### src/rtl/corr_bp_pkg.sv
// Shared definitions for the gshare branch predictor: hash mode selectors,
// FSM state encoding and the table index width derivation.
package corr_bp_pkg;

  localparam int HASH_CONCAT = 0;
  localparam int HASH_XOR    = 1;

  typedef enum logic {
    ST_INIT  = 1'b0,
    ST_READY = 1'b1
  } bp_state_e;

  // Concat mode appends the history above the PC bits; xor mode folds the
  // (zero-extended) history into the PC bits, so the index stays PC-sized.
  function automatic int calc_idx_w(input int ghr_bits, input int pc_bits,
                                    input int hash_mode);
    return (hash_mode == HASH_XOR) ? pc_bits : ghr_bits + pc_bits;
  endfunction

endpackage

### src/rtl/bp_pht.sv
// Pattern history table: 2^IDX_W saturating counters with an asynchronous
// read port and one synchronous update port. After reset it sweeps every
// entry to INIT_CNT, one per cycle, before reporting ready.
module bp_pht
  import corr_bp_pkg::*;
#(
  parameter int                  IDX_W    = 6,
  parameter int                  CNT_BITS = 2,
  parameter logic [CNT_BITS-1:0] INIT_CNT = '1
) (
  input  logic             clk,
  input  logic             rst,
  input  logic [IDX_W-1:0] rd_idx,
  output logic             rd_taken,
  input  logic             wr_en,
  input  logic [IDX_W-1:0] wr_idx,
  input  logic             wr_taken,
  output logic             ready
);

  localparam int                  DEPTH    = 1 << IDX_W;
  localparam logic [IDX_W-1:0]    LAST_IDX = IDX_W'(DEPTH - 1);
  localparam logic [CNT_BITS-1:0] CNT_MAX  = '1;

  bp_state_e           state_q, state_d;
  logic [IDX_W-1:0]    sweep_q, sweep_d;
  logic [CNT_BITS-1:0] pht_mem [DEPTH];

  function automatic logic [CNT_BITS-1:0] sat_step(input logic [CNT_BITS-1:0] cnt,
                                                   input logic taken);
    if (taken) return (cnt == CNT_MAX) ? cnt : cnt + 1'b1;
    return (cnt == '0) ? cnt : cnt - 1'b1;
  endfunction

  // State and sweep pointer; reset restarts the full initialisation sweep.
  always_ff @(posedge clk or posedge rst) begin
    if (rst) begin
      state_q <= ST_INIT;
      sweep_q <= '0;
    end else begin
      state_q <= state_d;
      sweep_q <= sweep_d;
    end
  end

  // Advance the sweep one entry per cycle; leave INIT after the last entry.
  always_comb begin
    state_d = state_q;
    sweep_d = sweep_q;
    if (state_q == ST_INIT) begin
      sweep_d = sweep_q + 1'b1;
      if (sweep_q == LAST_IDX) state_d = ST_READY;
    end
  end

  // Table writes: init value during the sweep, saturating step afterwards.
  always_ff @(posedge clk) begin
    if (state_q == ST_INIT) begin
      pht_mem[sweep_q] <= INIT_CNT;
    end else if (wr_en) begin
      pht_mem[wr_idx] <= sat_step(pht_mem[wr_idx], wr_taken);
    end
  end

  // The read sees the table before this cycle's update lands.
  assign rd_taken = pht_mem[rd_idx][CNT_BITS-1];
  assign ready    = (state_q == ST_READY);

endmodule

### src/rtl/gshare_branch_pred.sv
// Gshare branch predictor top: hashes PC and global history into the PHT,
// registers the prediction, speculatively shifts the history on lookups,
// repairs it on mispredicts and keeps lookup/mispredict statistics.
module gshare_branch_pred
  import corr_bp_pkg::*;
#(
  parameter int                  GHR_BITS  = 2,
  parameter int                  PC_BITS   = 4,
  parameter int                  CNT_BITS  = 2,
  parameter int                  HASH_MODE = HASH_CONCAT,
  parameter logic [CNT_BITS-1:0] INIT_CNT  = '1
) (
  input  logic                clk,
  input  logic                rst,
  input  logic                pred_req,
  input  logic [31:0]         pred_pc,
  output logic                pred_valid,
  output logic                pred_taken,
  output logic [GHR_BITS-1:0] pred_ghr,
  input  logic                upd_valid,
  input  logic                upd_taken,
  input  logic                upd_pred,
  input  logic [31:0]         upd_pc,
  input  logic [GHR_BITS-1:0] upd_ghr,
  output logic                ready,
  output logic [31:0]         stat_lookups,
  output logic [31:0]         stat_mispred
);

  localparam int IDX_W = calc_idx_w(GHR_BITS, PC_BITS, HASH_MODE);

  logic [GHR_BITS-1:0] ghr_q;
  logic [IDX_W-1:0]    rd_idx;
  logic [IDX_W-1:0]    wr_idx;
  logic                rd_taken;
  logic                do_update;
  logic                do_repair;
  logic                do_lookup;
  logic                unused_pc_bits;

  function automatic logic [IDX_W-1:0] hash_idx(input logic [PC_BITS-1:0]  pcb,
                                                input logic [GHR_BITS-1:0] h);
    if (HASH_MODE == HASH_XOR) return IDX_W'(pcb ^ PC_BITS'(h));
    return IDX_W'({h, pcb});
  endfunction

  // Shift a new outcome into the low end of a history value.
  function automatic logic [GHR_BITS-1:0] shift_in(input logic [GHR_BITS-1:0] h,
                                                   input logic b);
    return GHR_BITS'({h, b});
  endfunction

  assign rd_idx = hash_idx(pred_pc[PC_BITS+1:2], ghr_q);
  assign wr_idx = hash_idx(upd_pc[PC_BITS+1:2], upd_ghr);

  // Only word-aligned PC index bits take part in the hash.
  assign unused_pc_bits = ^{pred_pc[31:PC_BITS+2], pred_pc[1:0],
                            upd_pc[31:PC_BITS+2], upd_pc[1:0]};

  // A mispredict repair squashes any lookup in the same cycle, since the
  // history that lookup would use is already known to be wrong.
  assign do_update = upd_valid & ready;
  assign do_repair = do_update & (upd_pred != upd_taken);
  assign do_lookup = pred_req & ready & ~do_repair;

  bp_pht #(
    .IDX_W    (IDX_W),
    .CNT_BITS (CNT_BITS),
    .INIT_CNT (INIT_CNT)
  ) u_pht (
    .clk      (clk),
    .rst      (rst),
    .rd_idx   (rd_idx),
    .rd_taken (rd_taken),
    .wr_en    (do_update),
    .wr_idx   (wr_idx),
    .wr_taken (upd_taken),
    .ready    (ready)
  );

  // Prediction outputs, global history and statistics counters.
  always_ff @(posedge clk or posedge rst) begin
    if (rst) begin
      ghr_q        <= '0;
      pred_valid   <= 1'b0;
      pred_taken   <= 1'b0;
      pred_ghr     <= '0;
      stat_lookups <= '0;
      stat_mispred <= '0;
    end else begin
      pred_valid <= do_lookup;
      if (do_lookup) begin
        pred_taken   <= rd_taken;
        pred_ghr     <= ghr_q;
        stat_lookups <= stat_lookups + 32'd1;
      end
      if (do_repair) begin
        ghr_q        <= shift_in(upd_ghr, upd_taken);
        stat_mispred <= stat_mispred + 32'd1;
      end else if (do_lookup) begin
        ghr_q <= shift_in(ghr_q, rd_taken);
      end
    end
  end

endmodule

### config.mk
export PLATFORM = asap7
export DESIGN_NAME = gshare_branch_pred
export DESIGN_NICKNAME = d
export VERILOG_FILES = /design/src/rtl/corr_bp_pkg.sv /design/src/rtl/bp_pht.sv /design/src/rtl/gshare_branch_pred.sv
export SDC_FILE = /design/constraint.sdc
export NUM_CORES = 1
export LEC_CHECK = 0
export BUFFER_PORTS_ARGS = -buffer_cell BUFx4_ASAP7_75t_R
export CAP_MARGIN = 40
export CORE_MARGIN = 1.2
export CORE_UTILIZATION = 57
export CORNER = TC
export CTS_CLUSTER_SIZE = 30
export DETAILED_ROUTE_END_ITERATION = 8
export GPL_ROUTABILITY_DRIVEN = 1
export PLACE_DENSITY = 0.79
export SLEW_MARGIN = 30
export SYNTH_ARGS = -nofsm -noshare
export SYNTH_HDL_FRONTEND = slang
export SYNTH_HIERARCHICAL = 1
export SYNTH_MINIMUM_KEEP_SIZE = 0
export SYNTH_SLANG_ARGS = --single-unit
### constraint.sdc
# times in ps, capacitances in fF
create_clock -name clk -period 1170 [get_ports clk]
set_clock_uncertainty 5 [all_clocks]
set_input_delay 58.5 -clock clk [delete_from_list [all_inputs] [get_ports clk]]
set_output_delay 58.5 -clock clk [all_outputs]
set_load 0.5 [all_outputs]
==> impl_metrics.json, run 1 <==
{
  "floorplan_die_area_um2": 403,
  "final-hold-violation-count": 0,
  "synth.lib_cells_used.distinct": 37,
  "grt_use_m2_pct": 28.1,
  "timing.final.crit_period_ps": 540,
  "maxCapViolCount": 0,
  "cp_max_fo": 101,
  "area_of_the_mapped_netlist_um2": 178,
  "die_y_um": 20.1,
  "grt_start_max_net_pins": 102,
  "setup.worst_path.start_class": "flop",
  "timing.fmax_mhz": 1850,
  "hpwlAfterDp_um": 2630,
  "cts_buffers": 25,
  "cp_data_required_time_ps": 1250,
  "tritoncts": "done",
  "worst_vdd_drop_uv": 877,
  "first_pass_iters": 4,
  "tightest_slew_ps": 168,
  "synth_sequential_area_ratio_pct": 37.3,
  "grt-busiest-layer": "M2",
  "layout.nets": 1566,
  "final_core_utilization_pct": 64.6,
  "rows": 64,
  "cts-root-to-sink-buffers": 3,
  "setup-tns-final_ps": 0,
  "report.final.setup_viol": 0,
  "synth.avg_cell_area_um2": 0.130,
  "globalplace.congestion": 0.592,
  "antenna_cells_inserted": 0,
  "grt_pass1_vias": 11566,
  "post_synthesis_cell_count": 1368,
  "die_w_um": 20.1,
  "globalRoutem4Util_pct": 2.71,
  "post-cts-setup-buffers": 0,
  "source_to_sink_clock_delay_at_the_later_pin_of_the_worst_skew_pair_ps": 100,
  "ys_warns": 33,
  "detailroute.via_count": 13335,
  "timing.critical_path.arrival_ps": 620,
  "synth_ff_type": "DFFHQNx1_ASAP7_75t_R",
  "worstSetupPathType": "reg2reg",
  "ctsHtreeMaxLevel": 1,
  "clk_root_buffer_cell": "BUFx4_ASAP7_75t_R",
  "final_min_period_over_clock_period_pct": 46.2,
  "post_route_cells_drive_above_1_share_pct": 35.6,
  "cts.sinks": 205,
  "grt_pass1_wl_um": 6140,
  "proportion_of_synthesized_flip_flops_having_asynchronous_set_or_reset_pct": 37.6,
  "avgViaCountPerCell": 8.13,
  "p_leak_nw": 173,
  "ys_ff_latch": 205,
  "run_status": "finished clean",
  "overflow": 0,
  "top_level_ports": 141,
  "slew_headroom_pct": 47.6,
  "hold_path_class": "in2async",
  "global_route.usage.total_pct": 11.6,
  "fp.coreArea_um2": 304,
  "drv_slew": 0,
  "route.antenna.remaining_nets": 0,
  "postRouteWirelength_um": 3980,
  "start_util_pct": 58.6,
  "cp-end-kind": "flop",
  "route.detailed.drc": 0,
  "powerDensity_mw_per_mm2": 2590,
  "detail_route.iter0.violations": 367,
  "rsz_0062_raised_after_global_routing": "no",
  "path_clk_slew_ps": 16,
  "global_route.usage.m3_pct": 23.6,
  "io_buffer_count": 84,
  "areaGrowthSynthToFinish_pct": 10.3,
  "detail_route.wl_per_cell_um": 2.43
}
-- report_power, final --
group	switching [mW]	leakage, nW	internal (mW)
registers	0.0152	40.2	0.211
clock network	0.0745	7.90	0.0942
logic	0.0569	125	0.0571
-- critical path, stage by stage (launching register included) --
cell and delay (ps):
DFFASRHQNx1_ASAP7_75t_R 78, INVx2_ASAP7_75t_R 42, NAND2x1_ASAP7_75t_R 26, INVx1_ASAP7_75t_R 44, NAND2x1_ASAP7_75t_R 19, BUFx6f_ASAP7_75t_R 47
NOR2x1_ASAP7_75t_R 33, AO21x1_ASAP7_75t_R 42, AND3x1_ASAP7_75t_R 70, AND2x2_ASAP7_75t_R 45, OA21x2_ASAP7_75t_R 24, AO221x1_ASAP7_75t_R 23
-- sequential cells by signal, indices dropped and copies added, names as in the netlist --
signal         count
pred_valid         1
u_pht/pht_mem    128
stat_lookups      32
pred_ghr           2
ghr_q              2
pred_taken         1
u_pht/sweep_q      6
u_pht/ready        1
stat_mispred      32
-- cell families (layout without fill, tap and decap cells) --
kind of cell             after synthesis  in the layout  share of synthesized area, %
adder cells (fa/ha/maj)                1              1                        0.0737
AO/OA/AOI/OAI                        357            357                          24.4
XOR/XNOR                              65             65                          5.91
flip-flops                           205            205                          37.3
AND/OR/NAND/NOR                      471            471                          23.7
other                                  2             77                        0.0491
buffers and inverters                267            336                          8.52
-- cell type report --
| class | instances | area (um^2) |
|---|---|---|
| tie cells | 77 | 3.37 |
| clock inverters | 1 | 0.0729 |
| inverters | 187 | 8.28 |
| flip-flops and latches | 205 | 66.5 |
| multi-input cells | 894 | 96.4 |
| clock buffers | 44 | 6.07 |
| repair buffers | 104 | 12.1 |
| well taps | 128 | 3.73 |
| fillers | 1548 | 108 |
-- cells in the mapped netlist (2+ instances only) --
cell | n | area, um^2
INVx1_ASAP7_75t_R | 183 | 8.00
NAND2x1_ASAP7_75t_R | 141 | 12.3
DFFHQNx1_ASAP7_75t_R | 128 | 37.3
NOR2x1_ASAP7_75t_R | 87 | 7.61
OA211x2_ASAP7_75t_R | 87 | 10.1
DFFASRHQNx1_ASAP7_75t_R | 77 | 29.2
OA21x2_ASAP7_75t_R | 77 | 7.86
OR3x1_ASAP7_75t_R | 77 | 6.74
AND2x2_ASAP7_75t_R | 72 | 6.30
AO221x1_ASAP7_75t_R | 65 | 9.48
OA22x2_ASAP7_75t_R | 62 | 9.04
XNOR2x2_ASAP7_75t_R | 54 | 8.66
AO21x1_ASAP7_75t_R | 44 | 3.85
BUFx2_ASAP7_75t_R | 44 | 3.21
AND3x1_ASAP7_75t_R | 29 | 2.54
OR4x1_ASAP7_75t_R | 29 | 2.96
BUFx3_ASAP7_75t_R | 26 | 2.27
OR5x1_ASAP7_75t_R | 15 | 1.75
OR2x2_ASAP7_75t_R | 14 | 1.22
BUFx6f_ASAP7_75t_R | 9 | 1.31
AOI21x1_ASAP7_75t_R | 7 | 0.816
XNOR2x1_ASAP7_75t_R | 7 | 1.22
OAI21x1_ASAP7_75t_R | 5 | 0.583
OA33x2_ASAP7_75t_R | 4 | 0.583
XOR2x2_ASAP7_75t_R | 4 | 0.642
AND4x1_ASAP7_75t_R | 3 | 0.306
AO211x2_ASAP7_75t_R | 3 | 0.700
AO32x1_ASAP7_75t_R | 2 | 0.233
INVx2_ASAP7_75t_R | 2 | 0.117
INVx3_ASAP7_75t_R | 2 | 0.146
OR4x2_ASAP7_75t_R | 2 | 0.233
TIEHIx1_ASAP7_75t_R | 2 | 0.0875
-- through the flow --
step	cell area, um^2	worst slack (ps)	power [mW]	hold slack (ps)	std cells
final	197	630	0.509	8.55	1640
after detailed placement	189	522	0.342	62.6	1589
after floorplan	181	743	0.319	47.1	1443
after global routing	197	619	0.522	4.52	1640
after global placement	187	481	0.337	60.6	1580
after CTS	196	622	0.507	7.36	1638
-- worst paths after layout --
path | from | end | slack (ps) | cells past startpoint
min | rst | u_pht/sweep_q[0]$_DFFE_PP0N_ | 9 | 4
max reg2reg | u_pht/ready$_DFF_PP0_ | u_pht/pht_mem[42][1]$_DFFE_PP_ | 630 | 11
min reg2reg | u_pht/pht_mem[48][0]$_DFFE_PP_ | u_pht/pht_mem[48][0]$_DFFE_PP_ | 63 | 2
max in group asynchronous | rst | stat_lookups[23]$_DFFE_PP0P_ | 1050 | 7
max | u_pht/ready$_DFF_PP0_ | u_pht/pht_mem[42][1]$_DFFE_PP_ | 630 | 11
min in group clk | upd_taken | ghr_q[0]$_DFFE_PP0P_ | 9 | 3
-- per-layer routing --
layer	part of all wire, %	wire (um)
M4	14	556
M2	35	1410
M5	2.3	92
M3	48	1920
M7	0	0
M6	0	0
-- cell usage in the layout, fill, tap and decap left out, drive strengths merged --
master     synthesis  routed
XNOR2             61      61
AO221             65      65
OA21              77      77
AND3              29      29
INV              187     188
AOI21              7       7
AO21              44      44
AND4               3       3
OR2               15      15
TIEHI              2      77
OA22              62      62
AO32               2       2
DFFASRHQN         77      77
NOR2              87      87
OA211             87      87
OAI21              5       5
OR5               15      15
OA33               4       4
OR3               77      77
BUF               80     148
XOR2               4       4
NAND2            141     141
MAJ                1       1
DFFHQN           128     128
AND2              73      73
OR4               31      31
AOI211             1       1
AO211              3       3
-- timing repair --
item,4_1_cts,5_1_grt
hold buffers,4,0
resized for setup,0,0
endpoints found under the hold margin,22,0
Power figures use the tool's default switching activity.
==> run 2: changes to the inputs <==
==> constraint.sdc (replaced) <==
# times in ps, capacitances in fF
create_clock -name clk -period 530 [get_ports clk]
set_clock_uncertainty 5 [all_clocks]
set_input_delay 26.5 -clock clk [delete_from_list [all_inputs] [get_ports clk]]
set_output_delay 26.5 -clock clk [all_outputs]
set_load 0.5 [all_outputs]
==> run 2 against run 1 <==
Non-clock buffer count grew 8. Via count shrank 0.64%. Cell count grew 0.43%. Fmax grew 8.0%. Cell area shrank 0.42%. Register-to-register slack lost 600 ps. Sequential share of layout area grew 0.14 points.
==> impl_metrics.json, run 2 (same netlist as run 1, synthesis figures left out) <==
{
  "run_status": "finished clean",
  "grt_start_max_net_pins": 65,
  "final-hold-violation-count": 0,
  "overflow": 0,
  "areaGrowthSynthToFinish_pct": 9.84,
  "most-common-layout-cells": "182 x INVx1_ASAP7_75t_R, 141 x NAND2x1_ASAP7_75t_R, 128 x DFFHQNx1_ASAP7_75t_R",
  "clk_root_buffer_cell": "BUFx4_ASAP7_75t_R",
  "detail_route.wl_per_cell_um": 2.40,
  "globalplace.congestion": 0.578,
  "layout.nets": 1575,
  "start_util_pct": 58.6,
  "route.detailed.drc": 0,
  "die_w_um": 20.1,
  "path_clk_slew_ps": 16,
  "maxCapViolCount": 0,
  "finalNonFillerCells": 1647,
  "post-cts-setup-buffers": 0,
  "hold_path_class": "in2async",
  "grt_pass1_wl_um": 6080,
  "layout.cells.most_common": "INVx1_ASAP7_75t_R",
  "drv_slew": 0,
  "cts_repair_resized_insts": 0,
  "layout.area.seq_um2": 66.5,
  "timing.final.crit_period_ps": 500,
  "detailedPlace.worstSlack_ps": 41.0,
  "top_regs": "u_pht/pht_mem x128, stat_lookups x32, stat_mispred x32",
  "source_to_sink_clock_delay_at_the_later_pin_of_the_worst_skew_pair_ps": 99,
  "antenna_cells_inserted": 0,
  "top_level_ports": 141,
  "post_route_cells_drive_above_1_share_pct": 35.9,
  "tightest_slew_ps": 182,
  "route.antenna.remaining_nets": 0,
  "numPlacedInstances": 1592,
  "area_of_combinational_cells_with_multiple_inputs_um2": 96.4,
  "tritoncts": "done",
  "final_core_utilization_pct": 64.3,
  "worst_vdd_drop_uv": 2300,
  "floorplan_die_area_um2": 403,
  "cp-end-kind": "flop",
  "final_min_period_over_clock_period_pct": 94.3,
  "first_pass_iters": 4,
  "cts-root-to-sink-buffers": 3,
  "global_route.usage.total_pct": 11.4,
  "setup.worst_path.start_class": "flop",
  "detail_route.iter0.violations": 536,
  "largest_register_ff_count": 128,
  "hpwlAfterDp_um": 2650,
  "powerDensity_mw_per_mm2": 5660,
  "cts_buffers": 26,
  "rows": 64,
  "slew_headroom_pct": 43.3,
  "cp_data_required_time_ps": 606,
  "io_buffer_count": 84,
  "timing.critical_path.arrival_ps": 576,
  "p_leak_nw": 171,
  "fp.coreArea_um2": 304,
  "postRouteWirelength_um": 3960,
  "die_y_um": 20.1,
  "regMostFlops": "u_pht/pht_mem",
  "rsz_0062_raised_after_global_routing": "no",
  "setup-tns-final_ps": 0,
  "final.setup.worst_slack_ps": 30.1,
  "report.final.setup_viol": 0,
  "timing.fmax_mhz": 2000,
  "grt_pass1_vias": 11702,
  "ctsHtreeMaxLevel": 1,
  "cts.sinks": 205,
  "detailroute.via_count": 13250,
  "worstSetupPathType": "reg2reg",
  "cp_max_fo": 32,
  "layout.filler_cells": 1557,
  "avgViaCountPerCell": 8.04,
  "final.hold.worst_slack_ps": 3.64
}
-- run 2: cell types whose count changed in the layout (fill, tap and decap cells not counted), moves of 2 or more --
cell	before	now
BUFx4f_ASAP7_75t_R	3	1
BUFx6f_ASAP7_75t_R	4	2
BUFx12f_ASAP7_75t_R	3	0
BUFx8_ASAP7_75t_R	22	24
BUFx2_ASAP7_75t_R	17	25
BUFx3_ASAP7_75t_R	4	13
BUFx16f_ASAP7_75t_R	4	0
-- run 2: final cells by class --
cell class | instances | area share (%)
multi-input cells | 894 | 49.3
flip-flops and latches | 205 | 34.0
repair buffers | 112 | 5.73
inverters | 187 | 4.23
clock buffers | 43 | 2.99
well taps | 128 | 1.91
tie cells | 77 | 1.72
clock inverters | 1 | 0.164
-- run 2: routing by layer --
metal | vias up | track usage (%) | wire length, um
M1 | 4910 | - | -
M2 | 7260 | 27.9 | 1460
M3 | 960 | 23.3 | 1890
M4 | 110 | 2.12 | 492
M5 | 6 | 2.04 | 109
M6 | 4 | 0 | 1
M7 | - | 0.180 | 10
-- run 2: power breakdown --
group          switching (mW)  internal, mW  leakage, nW
clock                   0.165         0.200         7.63
sequential             0.0332         0.465         40.2
combinational           0.124         0.121          123
-- run 2: worst paths after layout --
path                                              start                        endpoint  slack, ps  depth (start not counted)
min reg2reg                stat_mispred[31]$_DFFE_PP0P_    stat_mispred[31]$_DFFE_PP0P_         61                          2
max reg2reg                       u_pht/ready$_DFF_PP0_  u_pht/pht_mem[44][1]$_DFFE_PP_         30                         10
max in group asynchronous                           rst    stat_lookups[25]$_DFFE_PP0P_        373                          6
max                               u_pht/ready$_DFF_PP0_  u_pht/pht_mem[44][1]$_DFFE_PP_         30                         10
min                                                 rst    u_pht/sweep_q[2]$_DFFE_PP0N_          4                          6
min in group clk                               upd_pred     stat_mispred[5]$_DFFE_PP0P_          7                          5
-- run 2: metrics by stage --
stage	total power [mW]	instance area, um^2
after detailed placement	0.750	189
final	1.11	196
after CTS	1.11	196
after global placement	0.746	189
after global routing	1.14	196
after floorplan	0.704	181
-- run 2: worst max-delay path, cell delays in order (launching register included) --
cell                     delay (ps)
DFFASRHQNx1_ASAP7_75t_R          76
INVx2_ASAP7_75t_R                17
NAND2x1_ASAP7_75t_R              18
INVx1_ASAP7_75t_R                40
NAND2x1_ASAP7_75t_R              54
BUFx3_ASAP7_75t_R                58
AOI21x1_ASAP7_75t_R              42
AND3x1_ASAP7_75t_R               72
AND2x2_ASAP7_75t_R               44
OA21x2_ASAP7_75t_R               24
AO221x1_ASAP7_75t_R              24
-- run 2: what timing repair did --
item	4_1_cts	5_1_grt
hold buffers	11	0
setup endpoints to repair	0	0
endpoints found under the hold margin	52	0
==> run 3: changes to the inputs <==
--- a/config.mk
+++ b/config.mk
@@ -10,9 +10,11 @@
 export CORE_MARGIN = 1.2
 export CORE_UTILIZATION = 57
 export CORNER = TC
+export CTS_BUF_LIST = BUFx16f_ASAP7_75t_R
 export CTS_CLUSTER_SIZE = 30
 export DETAILED_ROUTE_END_ITERATION = 8
 export GPL_ROUTABILITY_DRIVEN = 1
+export MAX_ROUTING_LAYER = M5
 export PLACE_DENSITY = 0.79
 export SLEW_MARGIN = 30
 export SYNTH_ARGS = -nofsm -noshare
==> run 3 against run 2 <==
Critical path depth unchanged. Combinational power is essentially flat. Power decreased by 3.0%. Clock power decreased by 7.9%. Largest power group unchanged. Sequential share of layout area rose by 0.41 points. Sequential power hardly changed. Via count fell by 2.0%. Register-to-register slack better by 13 ps.
==> impl_metrics.json, run 3 (same netlist as run 1, synthesis figures left out) <==
{
  "globalplace.congestion": 0.650,
  "cp-end-kind": "flop",
  "global_route.usage.total_pct": 14.5,
  "m2_length_um": 1440,
  "hold_path_class": "in2async",
  "regMostFlops": "u_pht/pht_mem",
  "fp.coreArea_um2": 304,
  "powerDensity_mw_per_mm2": 5560,
  "maxCapViolCount": 0,
  "critical-path-max-stage-delay_ps": 76,
  "route.antenna.remaining_nets": 0,
  "rows": 64,
  "layout.filler_cells": 1546,
  "worstSetupPathType": "reg2reg",
  "most_common_cell_on_crit_path": "NAND2x1_ASAP7_75t_R",
  "post-cts-setup-buffers": 0,
  "cts.sinks": 205,
  "p_leak_nw": 169,
  "areaGrowthSynthToFinish_pct": 8.53,
  "timing.final.crit_period_ps": 486,
  "cp_data_required_time_ps": 578,
  "post_route_cells_drive_above_1_share_pct": 34.1,
  "timing.critical_path.arrival_ps": 534,
  "top_regs": "u_pht/pht_mem x128, stat_lookups x32, stat_mispred x32",
  "worst_path_max_delay_cell": "DFFASRHQNx1_ASAP7_75t_R",
  "die_w_um": 20.1,
  "grt_pass1_wl_um": 5900,
  "area_of_combinational_cells_with_multiple_inputs_um2": 96.4,
  "timing.fmax_mhz": 2060,
  "layout.nets": 1553,
  "hpwlAfterDp_um": 2610,
  "cts_buffers": 13,
  "setup.worst_path.start_class": "flop",
  "source_to_sink_clock_delay_at_the_later_pin_of_the_worst_skew_pair_ps": 68,
  "grt_start_max_net_pins": 65,
  "drv_slew": 0,
  "cp_max_fo": 32,
  "cts_repair_resized_insts": 0,
  "clk_root_buffer_cell": "BUFx16f_ASAP7_75t_R",
  "io_buffer_count": 84,
  "layout.cells.most_common": "INVx1_ASAP7_75t_R",
  "overflow": 0,
  "postRouteWirelength_um": 3880,
  "detail_route.wl_per_cell_um": 2.40,
  "top_level_ports": 141,
  "setup-tns-final_ps": 0,
  "grt_pass1_vias": 11272,
  "route.detailed.drc": 0,
  "antenna_cells_inserted": 0,
  "tightest_slew_ps": 177,
  "tritoncts": "done",
  "cts-root-to-sink-buffers": 3,
  "run_status": "finished clean",
  "layout.area.seq_um2": 66.5,
  "worst_vdd_drop_uv": 2460,
  "die_y_um": 20.1,
  "avgViaCountPerCell": 8.04,
  "ctsHtreeMaxLevel": 1,
  "final_min_period_over_clock_period_pct": 91.8,
  "start_util_pct": 58.6,
  "final-hold-violation-count": 0,
  "most-common-layout-cells": "188 x INVx1_ASAP7_75t_R, 141 x NAND2x1_ASAP7_75t_R, 128 x DFFHQNx1_ASAP7_75t_R",
  "detailroute.via_count": 12986,
  "detail_route.iter0.violations": 391,
  "report.final.setup_viol": 0,
  "slew_headroom_pct": 44.6,
  "path_clk_slew_ps": 17,
  "ctsHoldBuffers": 4,
  "timing.critical_path.cells": "INVx2 > NAND2x1 > INVx1 > NAND2x1 > BUFx3 > AOI21x1 > AND3x1 > AND2x2 > OA21x2 > AO221x1",
  "rsz_0062_raised_after_global_routing": "no",
  "fin_total_pwr_mw": 1.08,
  "first_pass_iters": 7,
  "largest_register_ff_count": 128,
  "m3_wire_length_um": 1870,
  "wl_m4_um": 457,
  "floorplan_die_area_um2": 403
}
[run 3: cell count changes in the layout (fill, tap and decap cells not counted), sizes merged]
cell	delta
CKINVDC	-1
BUF	-39
INV	+8
[run 3: layer usage]
layer	up-vias	track usage (%)	share of wire [%]
M7	-	-	0
M6	0	-	0
M5	0	2.14	2.8
M4	107	1.97	12
M3	918	22.9	48
M2	7106	27.2	37
M1	4855	-	-
[run 3: critical path: cells and delay by family, from the launching register on]
kind | cells | cell delay (ps)
AO/OA/AOI/OAI | 3 | 88
AND/OR/NAND/NOR | 4 | 185
flip-flops | 1 | 76
buffers and inverters | 3 | 115
[run 3: stage by stage]
| step | hold slack [ps] | util [%] | setup slack, ps | std cells | area [um^2] |
|---|---|---|---|---|---|
| finish | 6.75 | 63.6 | 43.6 | 1615 | 193 |
| global route | 8.27 | 63.6 | 33.7 | 1615 | 193 |
| CTS | 6.88 | 63.6 | 49.6 | 1615 | 193 |
| detailed placement | 45.4 | 62.0 | 48.0 | 1590 | 188 |
| global placement | 45.2 | 62.0 | 53.7 | 1590 | 188 |
| floorplan | 15.1 | - | 103 | 1443 | 181 |
[run 3: path summary, 6_finish.rpt]
check | from | endpoint | slack, ps | cells after the start
hold reg to reg | stat_mispred[31]$_DFFE_PP0P_ | stat_mispred[31]$_DFFE_PP0P_ | 60 | 2
hold / removal | rst | u_pht/sweep_q[3]$_DFFE_PP0N_ | 7 | 4
setup / recovery | u_pht/ready$_DFF_PP0_ | u_pht/pht_mem[44][1]$_DFFE_PP_ | 44 | 10
max in group asynchronous | rst | stat_lookups[27]$_DFFE_PP0P_ | 380 | 4
setup reg to reg | u_pht/ready$_DFF_PP0_ | u_pht/pht_mem[44][1]$_DFFE_PP_ | 44 | 10
min in group clk | upd_taken | ghr_q[0]$_DFFE_PP0P_ | 12 | 3
[run 3: power breakdown]
part / internal, mW / leakage [nW] / switching [mW] / total, mW
Sequential: 0.464 / 40.2 / 0.0333 / 0.498
Clock: 0.174 / 6.96 / 0.162 / 0.336
Combinational: 0.119 / 122 / 0.123 / 0.242
[run 3: layout make-up]
| type | instances | share of cell area (%) |
|---|---|---|
| clock buffer | 13 | 2.16 |
| clock inverter | 8 | 0.211 |
| inverter | 187 | 4.28 |
| multi-input combinational | 894 | 49.9 |
| sequential | 205 | 34.4 |
| tap | 128 | 1.93 |
| tie | 77 | 1.74 |
| timing repair buffer | 103 | 5.41 |
